File: src/rtl/logic_axi4_stream_arbiter.sv
// Packet-level round-robin arbiter: N AXI4-Stream requesters share one tx stream, grant held until tlast.
// Latency: one cycle to arbitrate; once locked, payload/valid/ready forward combinationally (zero cycles).
// Backpressure: tx_tready goes straight to the owning rx_tready; non-owners and idle state see tready=0.
module logic_axi4_stream_arbiter #(
  parameter int INPUTS      = 2,
  parameter int TDATA_BYTES = 1,
  parameter int TDEST_WIDTH = 1,
  parameter int TUSER_WIDTH = 1,
  parameter int TID_WIDTH   = 1,
  parameter int USE_TKEEP   = 1,
  parameter int USE_TSTRB   = 1,
  parameter int USE_TLAST   = 1,
  localparam int GW  = $clog2(INPUTS),
  localparam int DW  = TDATA_BYTES * 8,
  localparam int KW  = TDATA_BYTES,
  localparam int DEW = (TDEST_WIDTH > 0) ? TDEST_WIDTH : 1,
  localparam int UW  = (TUSER_WIDTH > 0) ? TUSER_WIDTH : 1,
  localparam int IW  = (TID_WIDTH > 0) ? TID_WIDTH : 1
) (
  input  logic                          aclk,
  input  logic                          areset,
  input  logic [INPUTS-1:0]             rx_tvalid,
  output logic [INPUTS-1:0]             rx_tready,
  input  logic [INPUTS-1:0][DW-1:0]     rx_tdata,
  input  logic [INPUTS-1:0][KW-1:0]     rx_tkeep,
  input  logic [INPUTS-1:0][KW-1:0]     rx_tstrb,
  input  logic [INPUTS-1:0]             rx_tlast,
  input  logic [INPUTS-1:0][DEW-1:0]    rx_tdest,
  input  logic [INPUTS-1:0][UW-1:0]     rx_tuser,
  input  logic [INPUTS-1:0][IW-1:0]     rx_tid,
  output logic                          tx_tvalid,
  input  logic                          tx_tready,
  output logic [DW-1:0]                 tx_tdata,
  output logic [KW-1:0]                 tx_tkeep,
  output logic [KW-1:0]                 tx_tstrb,
  output logic                          tx_tlast,
  output logic [DEW-1:0]                tx_tdest,
  output logic [UW-1:0]                 tx_tuser,
  output logic [IW-1:0]                 tx_tid,
  output logic [GW-1:0]                 grant,
  output logic                          busy
);

  typedef enum logic {IDLE, LOCKED} state_t;

  state_t        state, state_nxt;
  logic [GW-1:0] ptr, ptr_nxt, grant_nxt;
  logic [GW-1:0] pick, cand;
  logic          found;
  logic          pkt_end;

  always_ff @(posedge aclk) begin
    if (areset) begin
      state <= IDLE;
      ptr   <= '0;
      grant <= '0;
    end else begin
      state <= state_nxt;
      ptr   <= ptr_nxt;
      grant <= grant_nxt;
    end
  end

  // Rotating priority search: first valid requester at or above ptr, wrapping.
  always_comb begin
    pick  = ptr;
    cand  = '0;
    found = 1'b0;
    for (int k = 0; k < INPUTS; k++) begin
      cand = GW'((int'(ptr) + k) % INPUTS);
      if (!found && rx_tvalid[cand]) begin
        pick  = cand;
        found = 1'b1;
      end
    end
  end

  // Payload always follows the registered owner; only valid/ready are gated by state.
  always_comb begin
    tx_tdata = rx_tdata[grant];
    tx_tkeep = (USE_TKEEP > 0) ? rx_tkeep[grant] : '1;
    tx_tstrb = (USE_TSTRB > 0) ? rx_tstrb[grant] : '1;
    tx_tlast = (USE_TLAST > 0) ? rx_tlast[grant] : 1'b1;
    tx_tdest = (TDEST_WIDTH > 0) ? rx_tdest[grant] : '0;
    tx_tuser = (TUSER_WIDTH > 0) ? rx_tuser[grant] : '0;
    tx_tid   = (TID_WIDTH > 0) ? rx_tid[grant] : '0;
  end

  always_comb begin
    state_nxt = state;
    ptr_nxt   = ptr;
    grant_nxt = grant;
    tx_tvalid = 1'b0;
    rx_tready = '0;
    pkt_end   = 1'b0;
    busy      = (state == LOCKED);
    case (state)
      IDLE: begin
        if (found) begin
          grant_nxt = pick;
          state_nxt = LOCKED;
        end
      end
      LOCKED: begin
        tx_tvalid        = rx_tvalid[grant];
        rx_tready[grant] = tx_tready;
        pkt_end          = tx_tvalid && tx_tready && tx_tlast;
        if (pkt_end) begin
          state_nxt = IDLE;
          ptr_nxt   = (grant == GW'(INPUTS - 1)) ? '0 : grant + 1'b1;
        end
      end
      default: state_nxt = IDLE;
    endcase
  end

endmodule

File: config.mk
export PLATFORM = asap7
export DESIGN_NAME = logic_axi4_stream_arbiter
export DESIGN_NICKNAME = d
export VERILOG_FILES = /design/src/rtl/logic_axi4_stream_arbiter.sv
export SDC_FILE = /design/constraint.sdc
export NUM_CORES = 1
export LEC_CHECK = 0
export BUFFER_PORTS_ARGS = -buffer_cell BUFx2_ASAP7_75t_R
export CAP_MARGIN = 20
export CORE_AREA = 1.5 1.5 5.6 5.8
export CORNER = BC
export CTS_CLUSTER_DIAMETER = 10
export DETAILED_ROUTE_END_ITERATION = 16
export DIE_AREA = 0 0 7.1 7.3
export PLACE_DENSITY = 0.85
export SLEW_MARGIN = 25
export SYNTH_ARGS = -nofsm -noshare
export SYNTH_HDL_FRONTEND = slang
export SYNTH_SLANG_ARGS = --single-unit
export TNS_END_PERCENT = 100
File: constraint.sdc
# times in ps, capacitances in fF
create_clock -name aclk -period 350 [get_ports aclk]
set_input_delay 17.5 -clock aclk [delete_from_list [all_inputs] [get_ports aclk]]
set_output_delay 17.5 -clock aclk [all_outputs]
set_load 5 [all_outputs]
# --- Word-level counts from Yosys, hierarchy flattened ---
# Cells that the tools add are included.
word_totals:
  regBits: 3
  input_bits: 33
  out_inout_bits: 19
op_classes:
  add_sub_neg: 2
  magnitude_cmp: 4
  muxes: 31
  bitwise_logic: 2
  n_reduce_logical: 7
ops:
  columns: ["operator", "count"]
  rows:
  - ["two-way mux 1 bit", 26]
  - ["two-way mux 8 bit", 2]
  - ["less-than comparator 1 x 2 -> 1 bit (second input constant)", 3]
  - ["logical AND 1 bit", 4]
  - ["AND reduction 2 bit", 2]
  - ["adder 1 bit (second input constant)", 2]
  - ["AND 2 bit", 1]
  - ["two-way mux 2 bit", 1]
  - ["one-hot mux 1 bit (2 select lines)", 1]
  - ["demux 1 bit (select 1 bit)", 1]
  - [">= comparator 1 bit (second input constant)", 1]
  - ["zero test 1 bit", 1]
  - ["inverter 1 bit", 1]

# --- Depth between registers and ports, before layout ---
# Gate-level depths: netlist of run 1.
logic_depth:
  ltp_word: 8
  mapped_depth: 5
  mapped_depth_nobuf: 3

# --- Worst setup path after synthesis of run 1 ---
# No wires, ideal clock.
synth_timing:
  kind: "flip-flop to output port"
  start: "reg grant"
  end: "out tx_tdata[0]"
  arrival_ps: 119.5
  required_time_ps: 332.5
  slack_ps: 213.0
  path_stages_with_launch: 6
  path_cell_list: "DFFHQNx1 > BUFx6f > INVx3 > BUFx6f > BUFx4f > AO21x1"
synth_via:
  elab_chain_cells: 2
synth_lines:
  columns: ["element", "line", "rtl"]
  rows:
  - ["start: declaration", "40", "output logic [GW-1:0] grant,"]
  - ["start signal: assignment", "60", "grant <= grant_nxt;"]
  - ["two-way mux 8 bit (implied by the code) (2 in series)", "80", "tx_tdata = rx_tdata[grant];"]
  - ["end: declaration", "33", "output logic [DW-1:0] tx_tdata,"]
# Every way passes these cells. The select of a mux whose other input is x is not followed.

# --- Worst setup path after layout of run 1 ---
layout_timing:
  start: "reg grant"
  end: "out tx_tvalid"
layout_via:
  elab_chain_cells: 3
layout_lines:
  columns: ["element", "line", "rtl"]
  rows:
  - ["two-way mux 1 bit (implied by the code) (2 in series)", "105", "tx_tvalid = rx_tvalid[grant];"]
  - ["two-way mux 1 bit", "97", "case (state)"]
  - ["end: declaration", "31", "output logic tx_tvalid,"]
# Every way passes these cells. The select of a mux whose other input is x is not followed.

==> out/qor_table.md, run 1 <==
| Item | Value | Unit |
| --- | --- | --- |
| Routed Wire Length | 218 | um |
| Crit share post-route | 59.29 | % |
| # diodes | 0 | - |
| Syn Inst Count | 59 | - |
| Max rail drop VDD | 1561 | uV |
| Initial Utilization | 36.89 | % |
| Maximum root-to-sink buffer count | 2 | - |
| Summed negative setup slack over all endpoints | 0 | ps |
| Peak clock frequency supported by timing | 4819 | MHz |
| Remaining global-route overflow | 0 | - |
| Inst Count DP | 136 | - |
| Sort of element at the start of the critical path | register | - |
| Post-synthesis share of cell area spent on full adders, half adders and majority gates | 0 | % |
| Synth-to-layout area growth | 72.76 | % |
| Switching Share | 37.40 | % |
| Worst-path maximum fanout | 20 | - |
| Clock latency on the worst-skew pair | 25 | ps |
| Mapped cell area | 6.051 | um^2 |
| Number of nets in the layout | 144 | - |
| Largest net degree at the start of global routing | 21 | - |
| Origin of the worst setup path | grant$_SDFFE_PP0P_ | - |
| Number of hold violations in the final report | 0 | - |
| Wire length the detailed router placed on M2 | 94 | um |
| Net Count, Synth | 92 | - |
| Endpoint required time on the critical path | 333 | ps |
| Post-synthesis simple-gate area fraction | 36.39 | % |
| R2r worst-path depth | 3 | - |
| First-pass DRT Iterations | 2 | - |
| Combined area of the multi-input logic cells | 4.389 | um^2 |
| Logic gate share of total power | 55.1 | % |
| Number of global-route vias before repair | 717 | - |
| Routed via count divided by cell count | 5.250 | - |
| CP Capture Point | tx_tvalid | - |
| Actual slew at the worst max-slew pin | 93.16 | ps |
| Fill cell total of the finished layout | 111 | - |
| Dominant combinational cell family by area after synthesis | simple AND/OR/NAND/NOR gates | - |
| TritonCTS clock tree | built | - |
| Core area | 16.40 | um^2 |
| Vias | 735 | - |
| Placement-stage worst setup slack | 169.8 | ps |
| Die Y-Extent | 7.300 | um |
| 1st-iter DRT viols | 9 | - |
| Unrepaired setup endpoints after global routing | false | - |
| # IOs | 52 | - |
| End of the worst register-to-register path | ptr$_SDFFE_PP0P_ | - |
| Fraction of synthesized cell area in xor and xnor cells | 0 | % |
| Pwr Density | 7941 | mW/mm^2 |
| Total of flip-flops plus latches after synthesis | 3 | - |
| Hold bufs inserted after CTS | 0 | - |
| Clock power frac | 26.0 | % |
| Count of synthesis-stage warnings from yosys | 1 | - |
| Switching pwr | 0.03105 | mW |
| Hold Path Class | input port to register | - |
| Post-detailed-placement half-perimeter wirelength | 194 | um |
| Standard-cell row count | 15 | - |
| Critical Path AT | 190 | ps |
| Clock slew seen by the registers of the worst setup and hold paths | 7 | ps |
| Reg2Reg Setup Slack | 183 | ps |
| Share of the synthesized area in compound gates (AO/OA/AOI/OAI) | 36.14 | % |
| Critical setup path kind | register to output port | - |
| Routed wl M3 | 73 | um |
| Placed cell areas | 10.16 | um^2 |
| Most frequent standard cell in the layout excluding fill and tap cells | BUFx2_ASAP7_75t_R | - |
| Global Route Usage Sum | 5.023 | % |
| Total leakage power | 6.467 | nW |
| Root cell of the clock tree | BUFx2_ASAP7_75t_R | - |
| Fraction of layout cells with a size suffix above 1 | 71.82 | % |
| Clock buffer count from CTS | 3 | - |
| FF+latch area | 0.8748 | um^2 |
| Detail Route M4 WL | 34 | um |
| Global placement routability congestion | 0.5034 | - |
| Final slew viol count | 0 | - |
| Final setup violating endpoints | 0 | - |
| First-pass GRT wire length | 329 | um |
| H-tree depth | 1 | - |
| Sequential element share of the synthesized area | 14.46 | % |
| Overall power of the completed layout | 0.08301 | mW |
| Final clock skew | 0.8484 | ps |
| Number of sinks on the clock net | 3 | - |
| Unique cell type count in the Yosys netlist | 20 | - |
| Int Power | 0.05196 | mW |
| Most frequent cells in the layout | BUFx2_ASAP7_75t_R, AND2x2_ASAP7_75t_R, AO21x1_ASAP7_75t_R | - |
| Average routed wire per standard cell | 1.557 | um |
| Worst rel slew slack | 70.89 | % |
| Post-CTS setup buffer count | 0 | - |
| Count of port buffers added during placement | 51 | - |
| Floorplan die area | 51.83 | um^2 |
| Synthesized area divided by synthesized cell count | 0.1026 | um^2 |
| Post-route cell area | 10.45 | um^2 |
| Die width | 7.100 | um |
| Final hold slack | 1.787 | ps |
| Endpoint kind of the worst setup timing path | output port | - |
| Non-filler instance count after layout | 140 | - |
| Count of unresolved DRC violations after routing | 0 | - |
| Antenna Violating Nets Remaining | 0 | - |
| Reported max-cap violation count | 0 | - |
| Part of the power in registers | 18.8 | % |
| Worst r2r src | grant$_SDFFE_PP0P_ | - |
| Final WS setup | 142.5 | ps |
| Number of gates resized after cts | 0 | - |
| Minimum clock period after layout | 207.5 | ps |
| Final cell utilization of the core | 63.73 | % |
| Run status | finished clean | - |
## Yosys cell counts, drive strengths merged
| cell type | number | area share (%) |
|---|---|---|
| AND2 | 18 | 27 |
| AND3 | 2 | 2.9 |
| AND4 | 1 | 1.9 |
| AO21 | 16 | 23 |
| AO221 | 1 | 2.4 |
| AO32 | 1 | 1.9 |
| AOI221 | 1 | 3.4 |
| BUF | 4 | 8.0 |
| DFFHQN | 3 | 14 |
| INV | 6 | 5.1 |
| NAND2 | 1 | 1.4 |
| NOR2 | 1 | 1.4 |
| OA21 | 2 | 3.4 |
| OA211 | 1 | 1.9 |
| OR4 | 1 | 1.7 |
## sequential cells by signal, indices dropped and copies added (netlist names)
| name | count |
|---|---|
| busy | 1 |
| grant | 1 |
| ptr | 1 |
## layer usage
metal | up-vias | share of wire [%] | GRT usage (%)
M1 | 303 | - | -
M2 | 347 | 43 | 11.76
M3 | 69 | 33 | 7.377
M4 | 16 | 16 | 3.731
M5 | 0 | 7.3 | 2.036
M6 | 0 | 0 | 0
M7 | - | 0 | 0
## how the worst min path moves through the flow
stage                start               to  cells after the start
finish              areset  busy$_SDFF_PP0_                      2
CTS                 areset  busy$_SDFF_PP0_                      2
floorplan           areset  busy$_SDFF_PP0_                      1
global placement    areset  busy$_SDFF_PP0_                      2
global route        areset  busy$_SDFF_PP0_                      2
detailed placement  areset  busy$_SDFF_PP0_                      2
## logic make-up (layout without fill, tap and decap cells)
| logic type | count (synthesis) | in the layout |
|---|---|---|
| AO/OA/AOI/OAI | 22 | 22 |
| buffers and inverters | 10 | 61 |
| flip-flops | 3 | 3 |
| AND/OR/NAND/NOR | 24 | 24 |
## power by group through the flow
stage               Sequential (mW)  Combinational (mW)  Clock, mW
floorplan                    0.0147              0.0312          0
global route                 0.0158              0.0474     0.0228
finish                       0.0156              0.0458     0.0216
detailed placement           0.0159              0.0460          0
CTS                          0.0157              0.0461     0.0217
global placement             0.0158              0.0457          0
## layout make-up
| type | count | share of cell area, % |
|---|---|---|
| Tap cell | 30 | 8.368 |
| Clock buffer | 4 | 2.789 |
| Timing Repair Buffer | 51 | 35.56 |
| Multi-Input combinational cell | 46 | 41.98 |
| Sequential cell | 3 | 8.368 |
| Inverter | 6 | 2.929 |
## critical path, stage by stage (launching register included)
cell	delay [ps]
DFFHQNx1_ASAP7_75t_R	73
INVx3_ASAP7_75t_R	31
AO21x1_ASAP7_75t_R	24
AND2x2_ASAP7_75t_R	14
BUFx2_ASAP7_75t_R	19
Power figures use the tool's default switching activity.
==> run 2: changes to the inputs <==
- CORE_AREA: 1.5 1.5 5.6 5.8 -> default
- CORE_MARGIN: default -> 1.5
- CORE_UTILIZATION: default -> 32
- DIE_AREA: 0 0 7.1 7.3 -> default
- PLACE_DENSITY: 0.85 -> 0.79
- clock period: 350 -> 170 ps (I/O delays scaled with it)
==> run 2 against run 1 <==
Compared with the run above:
- cell count grew 1.4%
- critical path depth is the same
- design area grew 1.5%
- hold slack gained 1.5 ps
==> out/qor_table.md, run 2 (synthesis results as in run 1) <==
| Item | Value | Unit |
| --- | --- | --- |
| Reported max-cap violation count | 0 | - |
| Antenna Violating Nets Remaining | 0 | - |
| Core area | 17.50 | um^2 |
| Maximum root-to-sink buffer count | 2 | - |
| Global placement routability congestion | 0.5002 | - |
| Actual slew at the worst max-slew pin | 37.34 | ps |
| Placed cell areas | 10.25 | um^2 |
| Final slew viol count | 0 | - |
| Average routed wire per standard cell | 1.507 | um |
| # IOs | 52 | - |
| Final clock skew | 0.7978 | ps |
| Wire length the detailed router placed on M2 | 79 | um |
| Routed Wire Length | 214 | um |
| Root cell of the clock tree | BUFx2_ASAP7_75t_R | - |
| Max rail drop VDD | 3252 | uV |
| First-pass GRT wire length | 307 | um |
| Pwr Density | 16190 | mW/mm^2 |
| Worst Hold End | busy$_SDFF_PP0_ | - |
| Non-filler instance count after layout | 142 | - |
| Summed negative setup slack over all endpoints | 0 | ps |
| Final cell utilization of the core | 60.67 | % |
| Clock buffer count from CTS | 3 | - |
| First-pass DRT Iterations | 2 | - |
| Detail Route M4 WL | 35 | um |
| Final WS setup | 4.800 | ps |
| 1st-iter DRT viols | 11 | - |
| Placement-stage worst setup slack | 32.96 | ps |
| Die Y-Extent | 7.348 | um |
| Initial Utilization | 34.59 | % |
| Final setup violating endpoints | 0 | - |
| Sort of element at the start of the critical path | register | - |
| Number of hold violations in the final report | 0 | - |
| Clock slew seen by the registers of the worst setup and hold paths | 7 | ps |
| Standard-cell row count | 15 | - |
| FF+latch area | 0.8748 | um^2 |
| Fraction of layout cells with a size suffix above 1 | 72.32 | % |
| Post-CTS setup buffer count | 0 | - |
| Endpoint required time on the critical path | 162 | ps |
| Minimum clock period after layout | 165.2 | ps |
| # diodes | 0 | - |
| Number of nets in the layout | 146 | - |
| Count of port buffers added during placement | 51 | - |
| Peak clock frequency supported by timing | 6053 | MHz |
| Post-detailed-placement half-perimeter wirelength | 191.7 | um |
| Worst r2r src | grant$_SDFFE_PP0P_ | - |
| Clock latency on the worst-skew pair | 25 | ps |
| Number of global-route vias before repair | 687 | - |
| Post-route cell area | 10.61 | um^2 |
| Global Route Usage Sum | 4.593 | % |
| Worst rel slew slack | 88.33 | % |
| Most frequent cells in the layout | BUFx2_ASAP7_75t_R, AND2x2_ASAP7_75t_R, AO21x1_ASAP7_75t_R | - |
| H-tree depth | 1 | - |
| Unrepaired setup endpoints after global routing | false | - |
| Run status | finished clean | - |
| Endpoint kind of the worst setup timing path | output port | - |
| Fill cell total of the finished layout | 119 | - |
| Synth-to-layout area growth | 75.41 | % |
| Number of sinks on the clock net | 3 | - |
| Count of unresolved DRC violations after routing | 0 | - |
| Floorplan die area | 53.99 | um^2 |
| Hold Path Class | input port to register | - |
| Crit share post-route | 97.18 | % |
| Routed via count divided by cell count | 5.176 | - |
| Reg2Reg Setup Slack | 40 | ps |
| Critical Path AT | 157 | ps |
| TritonCTS clock tree | built | - |
| Vias | 735 | - |
| Routed wl M3 | 78 | um |
| Inst Count DP | 137 | - |
| Critical setup path kind | register to output port | - |
| Top layer used by detailed routing | M5 | - |
| Largest net degree at the start of global routing | 21 | - |
| Combined area of the multi-input logic cells | 4.389 | um^2 |
| Die width | 7.348 | um |
| Worst-path maximum fanout | 15 | - |
| End of the worst register-to-register path | ptr$_SDFFE_PP0P_ | - |
| Total leakage power | 6.637 | nW |
| Number of stages on the worst hold path | 3 | - |
| R2r worst-path depth | 3 | - |
| Remaining global-route overflow | 0 | - |
| Min-Delay Startpoint | areset | - |
| Most frequent standard cell in the layout excluding fill and tap cells | BUFx2_ASAP7_75t_R | - |
[run 2: cell count changes in the layout (fill, tap and decap cells not counted), sizes merged]
cell / change
BUF: +2
[run 2: timing repair]
item,in CTS,in global routing
hold buffers,1,0
endpoints found under the hold margin,1,0
resized for setup,0,0
[run 2: final cells by class]
class	count	share of cell area [%]
inverters	6	2.885
repair buffers	53	36.54
multi-input cells	46	41.35
clock buffers	4	2.747
flip-flops and latches	3	8.242
well taps	30	8.242
[run 2: per-layer routing]
metal  vias up  track usage (%)
M2         336            9.091
M4          25            2.974
M6           0                0
M5           0            3.025
M7           -                0
M3          67            7.739
M1         307                -
[run 2: worst max-delay path, cell delays in order (launching register included)]
cell                  delay [ps]
DFFHQNx1_ASAP7_75t_R          47
BUFx3_ASAP7_75t_R             27
AND2x2_ASAP7_75t_R            20
AO21x1_ASAP7_75t_R            15
BUFx2_ASAP7_75t_R             19
[run 2: through the flow]
step	power [mW]	hold WS [ps]
detailed placement	0.1279	18.83
global route	0.1770	3.888
global placement	0.1273	18.78
finish	0.1719	3.243
floorplan	0.09442	5.182
CTS	0.1730	3.351
[run 2: how the worst max path moves through the flow]
| stage | startpoint | endpoint | slack [ps] | cells after the start |
|---|---|---|---|---|
| finish | grant$_SDFFE_PP0P_ | tx_tdata[7] | 5 | 4 |
| global route | grant$_SDFFE_PP0P_ | tx_tdest | 2 | 4 |
| CTS | grant$_SDFFE_PP0P_ | tx_tdata[5] | 6 | 4 |
| detailed placement | grant$_SDFFE_PP0P_ | tx_tdata[5] | 33 | 4 |
| global placement | grant$_SDFFE_PP0P_ | tx_tdata[5] | 35 | 4 |
| floorplan | grant$_SDFFE_PP0P_ | tx_tdata[0] | 42 | 5 |
[run 2: report_power, final]
group	total [mW]	leakage [nW]	switching, mW	internal, mW
Combinational	0.0967	5.98	0.0482	0.0485
Clock	0.0447	0.174	0.0141	0.0307
Sequential	0.0304	0.482	0.00189	0.0285
Total	0.172	6.64	0.0641	0.108
==> run 3: changes to the inputs <==
- CORE_AREA: default -> 1.5 1.5 5.6 5.8
- CORE_MARGIN: 1.5 -> default
- CORE_UTILIZATION: 32 -> default
- DIE_AREA: default -> 0 0 7.1 7.3
- MAX_ROUTING_LAYER: default -> M5
- PLACE_DENSITY: 0.79 -> 0.85
- clock period: 170 -> 196 ps (I/O delays scaled with it)
==> run 3 against run 2 <==
Compared with the run above:
- largest cell class unchanged
- sequential share of layout area unchanged
- critical path type unchanged
- via count grew 0.41%
- sequential cell count stayed put
- die area down 4.0%
- clock skew is 0.082 ps higher
- wire length rose by 4.7%
==> out/qor_table.md, run 3 (synthesis results as in run 1) <==
| Item | Value | Unit |
| --- | --- | --- |
| Final setup violating endpoints | 0 | - |
| Count of unresolved DRC violations after routing | 0 | - |
| Synth-to-layout area growth | 75.41 | % |
| Final cell utilization of the core | 64.71 | % |
| Summed negative setup slack over all endpoints | 0 | ps |
| Placement-stage worst setup slack | 47.44 | ps |
| H-tree depth | 1 | - |
| Clock slew seen by the registers of the worst setup and hold paths | 7 | ps |
| First-pass GRT wire length | 349 | um |
| Min-Delay Startpoint | areset | - |
| GR M4 Demand/Resource | 3.487 | % |
| Inst Count DP | 137 | - |
| Part of the power in registers | 18.0 | % |
| Final WS setup | 20.81 | ps |
| Standard-cell row count | 15 | - |
| Max rail drop VDD | 3261 | uV |
| Most frequent standard cell in the layout excluding fill and tap cells | BUFx2_ASAP7_75t_R | - |
| Endpoint kind of the worst setup timing path | output port | - |
| Core area | 16.40 | um^2 |
| M2 GRT Util | 11.97 | % |
| Antenna Violating Nets Remaining | 0 | - |
| Die Y-Extent | 7.300 | um |
| Non-filler instance count after layout | 142 | - |
| Reported max-cap violation count | 0 | - |
| Vias | 738 | - |
| End of the worst register-to-register path | ptr$_SDFFE_PP0P_ | - |
| Initial Utilization | 36.89 | % |
| Overall power of the completed layout | 0.1495 | mW |
| Number of global-route vias before repair | 743 | - |
| Final hold slack | 4.497 | ps |
| Actual slew at the worst max-slew pin | 56.08 | ps |
| Reg2Reg Setup Slack | 52 | ps |
| Final slew viol count | 0 | - |
| Int Power | 0.09350 | mW |
| Number of sinks on the clock net | 3 | - |
| Sort of element at the start of the critical path | register | - |
| First-pass DRT Iterations | 2 | - |
| Maximum root-to-sink buffer count | 2 | - |
| Unrepaired setup endpoints after global routing | false | - |
| Most Used Layer, Global Route | M2 | - |
| Number of hold violations in the final report | 0 | - |
| Endpoint required time on the critical path | 186 | ps |
| Root cell of the clock tree | BUFx2_ASAP7_75t_R | - |
| Global placement routability congestion | 0.5785 | - |
| Final clock skew | 0.8800 | ps |
| Clock power frac | 26.1 | % |
| Worst rel slew slack | 82.48 | % |
| # IOs | 52 | - |
| Worst-path maximum fanout | 20 | - |
| M3 track demand over resource | 8.260 | % |
| Post-route cell area | 10.61 | um^2 |
| Count of port buffers added during placement | 51 | - |
| Number of nets in the layout | 146 | - |
| Critical setup path kind | register to output port | - |
| Largest net degree at the start of global routing | 21 | - |
| Fraction of layout cells with a size suffix above 1 | 72.32 | % |
| Minimum clock period after layout | 175.2 | ps |
| Peak clock frequency supported by timing | 5708 | MHz |
| Global Route Usage Sum | 6.855 | % |
| 1st-iter DRT viols | 36 | - |
| Switching pwr | 0.05598 | mW |
| R2r worst-path depth | 3 | - |
| Worst r2r src | grant$_SDFFE_PP0P_ | - |
| Post-CTS setup buffer count | 0 | - |
| Floorplan die area | 51.83 | um^2 |
| Run status | finished clean | - |
| Crit share post-route | 89.38 | % |
| Hold Path Class | input port to register | - |
| Die width | 7.100 | um |
| Worst Hold End | busy$_SDFF_PP0_ | - |
| Total leakage power | 6.637 | nW |
| Logic gate share of total power | 55.9 | % |
| Clock latency on the worst-skew pair | 25 | ps |
| Critical Path AT | 165 | ps |
| TritonCTS clock tree | built | - |
| # diodes | 0 | - |
| Pwr Density | 14080 | mW/mm^2 |
| Routed Wire Length | 224 | um |
| Post-detailed-placement half-perimeter wirelength | 197.4 | um |
| Switching Share | 37.45 | % |
| Routed via count divided by cell count | 5.197 | - |
| Clock buffer count from CTS | 3 | - |
| Placed cell areas | 10.25 | um^2 |
| Remaining global-route overflow | 0 | - |
| Most frequent cells in the layout | BUFx2_ASAP7_75t_R, AND2x2_ASAP7_75t_R, AO21x1_ASAP7_75t_R | - |
| Number of stages on the worst hold path | 3 | - |
| Average routed wire per standard cell | 1.577 | um |
## run 3: power by group through the flow
| stage | clock network [mW] | logic, mW | registers [mW] |
|---|---|---|---|
| 6_report | 0.0389 | 0.0836 | 0.0270 |
| 3_3_place_gp | 0 | 0.0831 | 0.0273 |
| 2_1_floorplan | 0 | 0.0557 | 0.0262 |
| 5_1_grt | 0.0397 | 0.0866 | 0.0271 |
| 4_1_cts | 0.0388 | 0.0844 | 0.0270 |
| 3_5_place_dp | 0 | 0.0838 | 0.0274 |
## run 3: cell type report
type	instances	area, um^2
Clock buffer	4	0.2916
Sequential cell	3	0.8748
Inverter	6	0.3062
Tap cell	30	0.8748
Fill cell	115	5.788
Timing Repair Buffer	53	3.878
Multi-Input combinational cell	46	4.389
## run 3: how the worst max path moves through the flow
stage / from / end / slack (ps) / cells past startpoint
after floorplan: grant$_SDFFE_PP0P_ / tx_tdata[0] / 67 / 5
after global routing: grant$_SDFFE_PP0P_ / tx_tvalid / 15 / 4
after global placement: grant$_SDFFE_PP0P_ / tx_tvalid / 49 / 4
after CTS: grant$_SDFFE_PP0P_ / tx_tvalid / 21 / 4
final: grant$_SDFFE_PP0P_ / tx_tvalid / 21 / 4
after detailed placement: grant$_SDFFE_PP0P_ / tx_tvalid / 47 / 4
## run 3: layer usage
metal  vias up  wire length [um]
M5           0                16
M6           0                 0
M1         307                 -
M4          14                35
M3          75                76
M2         342                95
M7           -                 0
## run 3: what timing repair did
| item | in CTS | in global routing |
|---|---|---|
| gates resized for setup | 0 | 0 |
| endpoints found under the hold margin | 1 | 0 |
| hold buffers | 1 | 0 |
| endpoints found under the setup margin | 0 | 0 |
## run 3: critical path, cell delays in order (launching register included)
cell,delay [ps]
DFFHQNx1_ASAP7_75t_R,58
INVx3_ASAP7_75t_R,26
AO21x1_ASAP7_75t_R,22
AND2x2_ASAP7_75t_R,13
BUFx2_ASAP7_75t_R,18
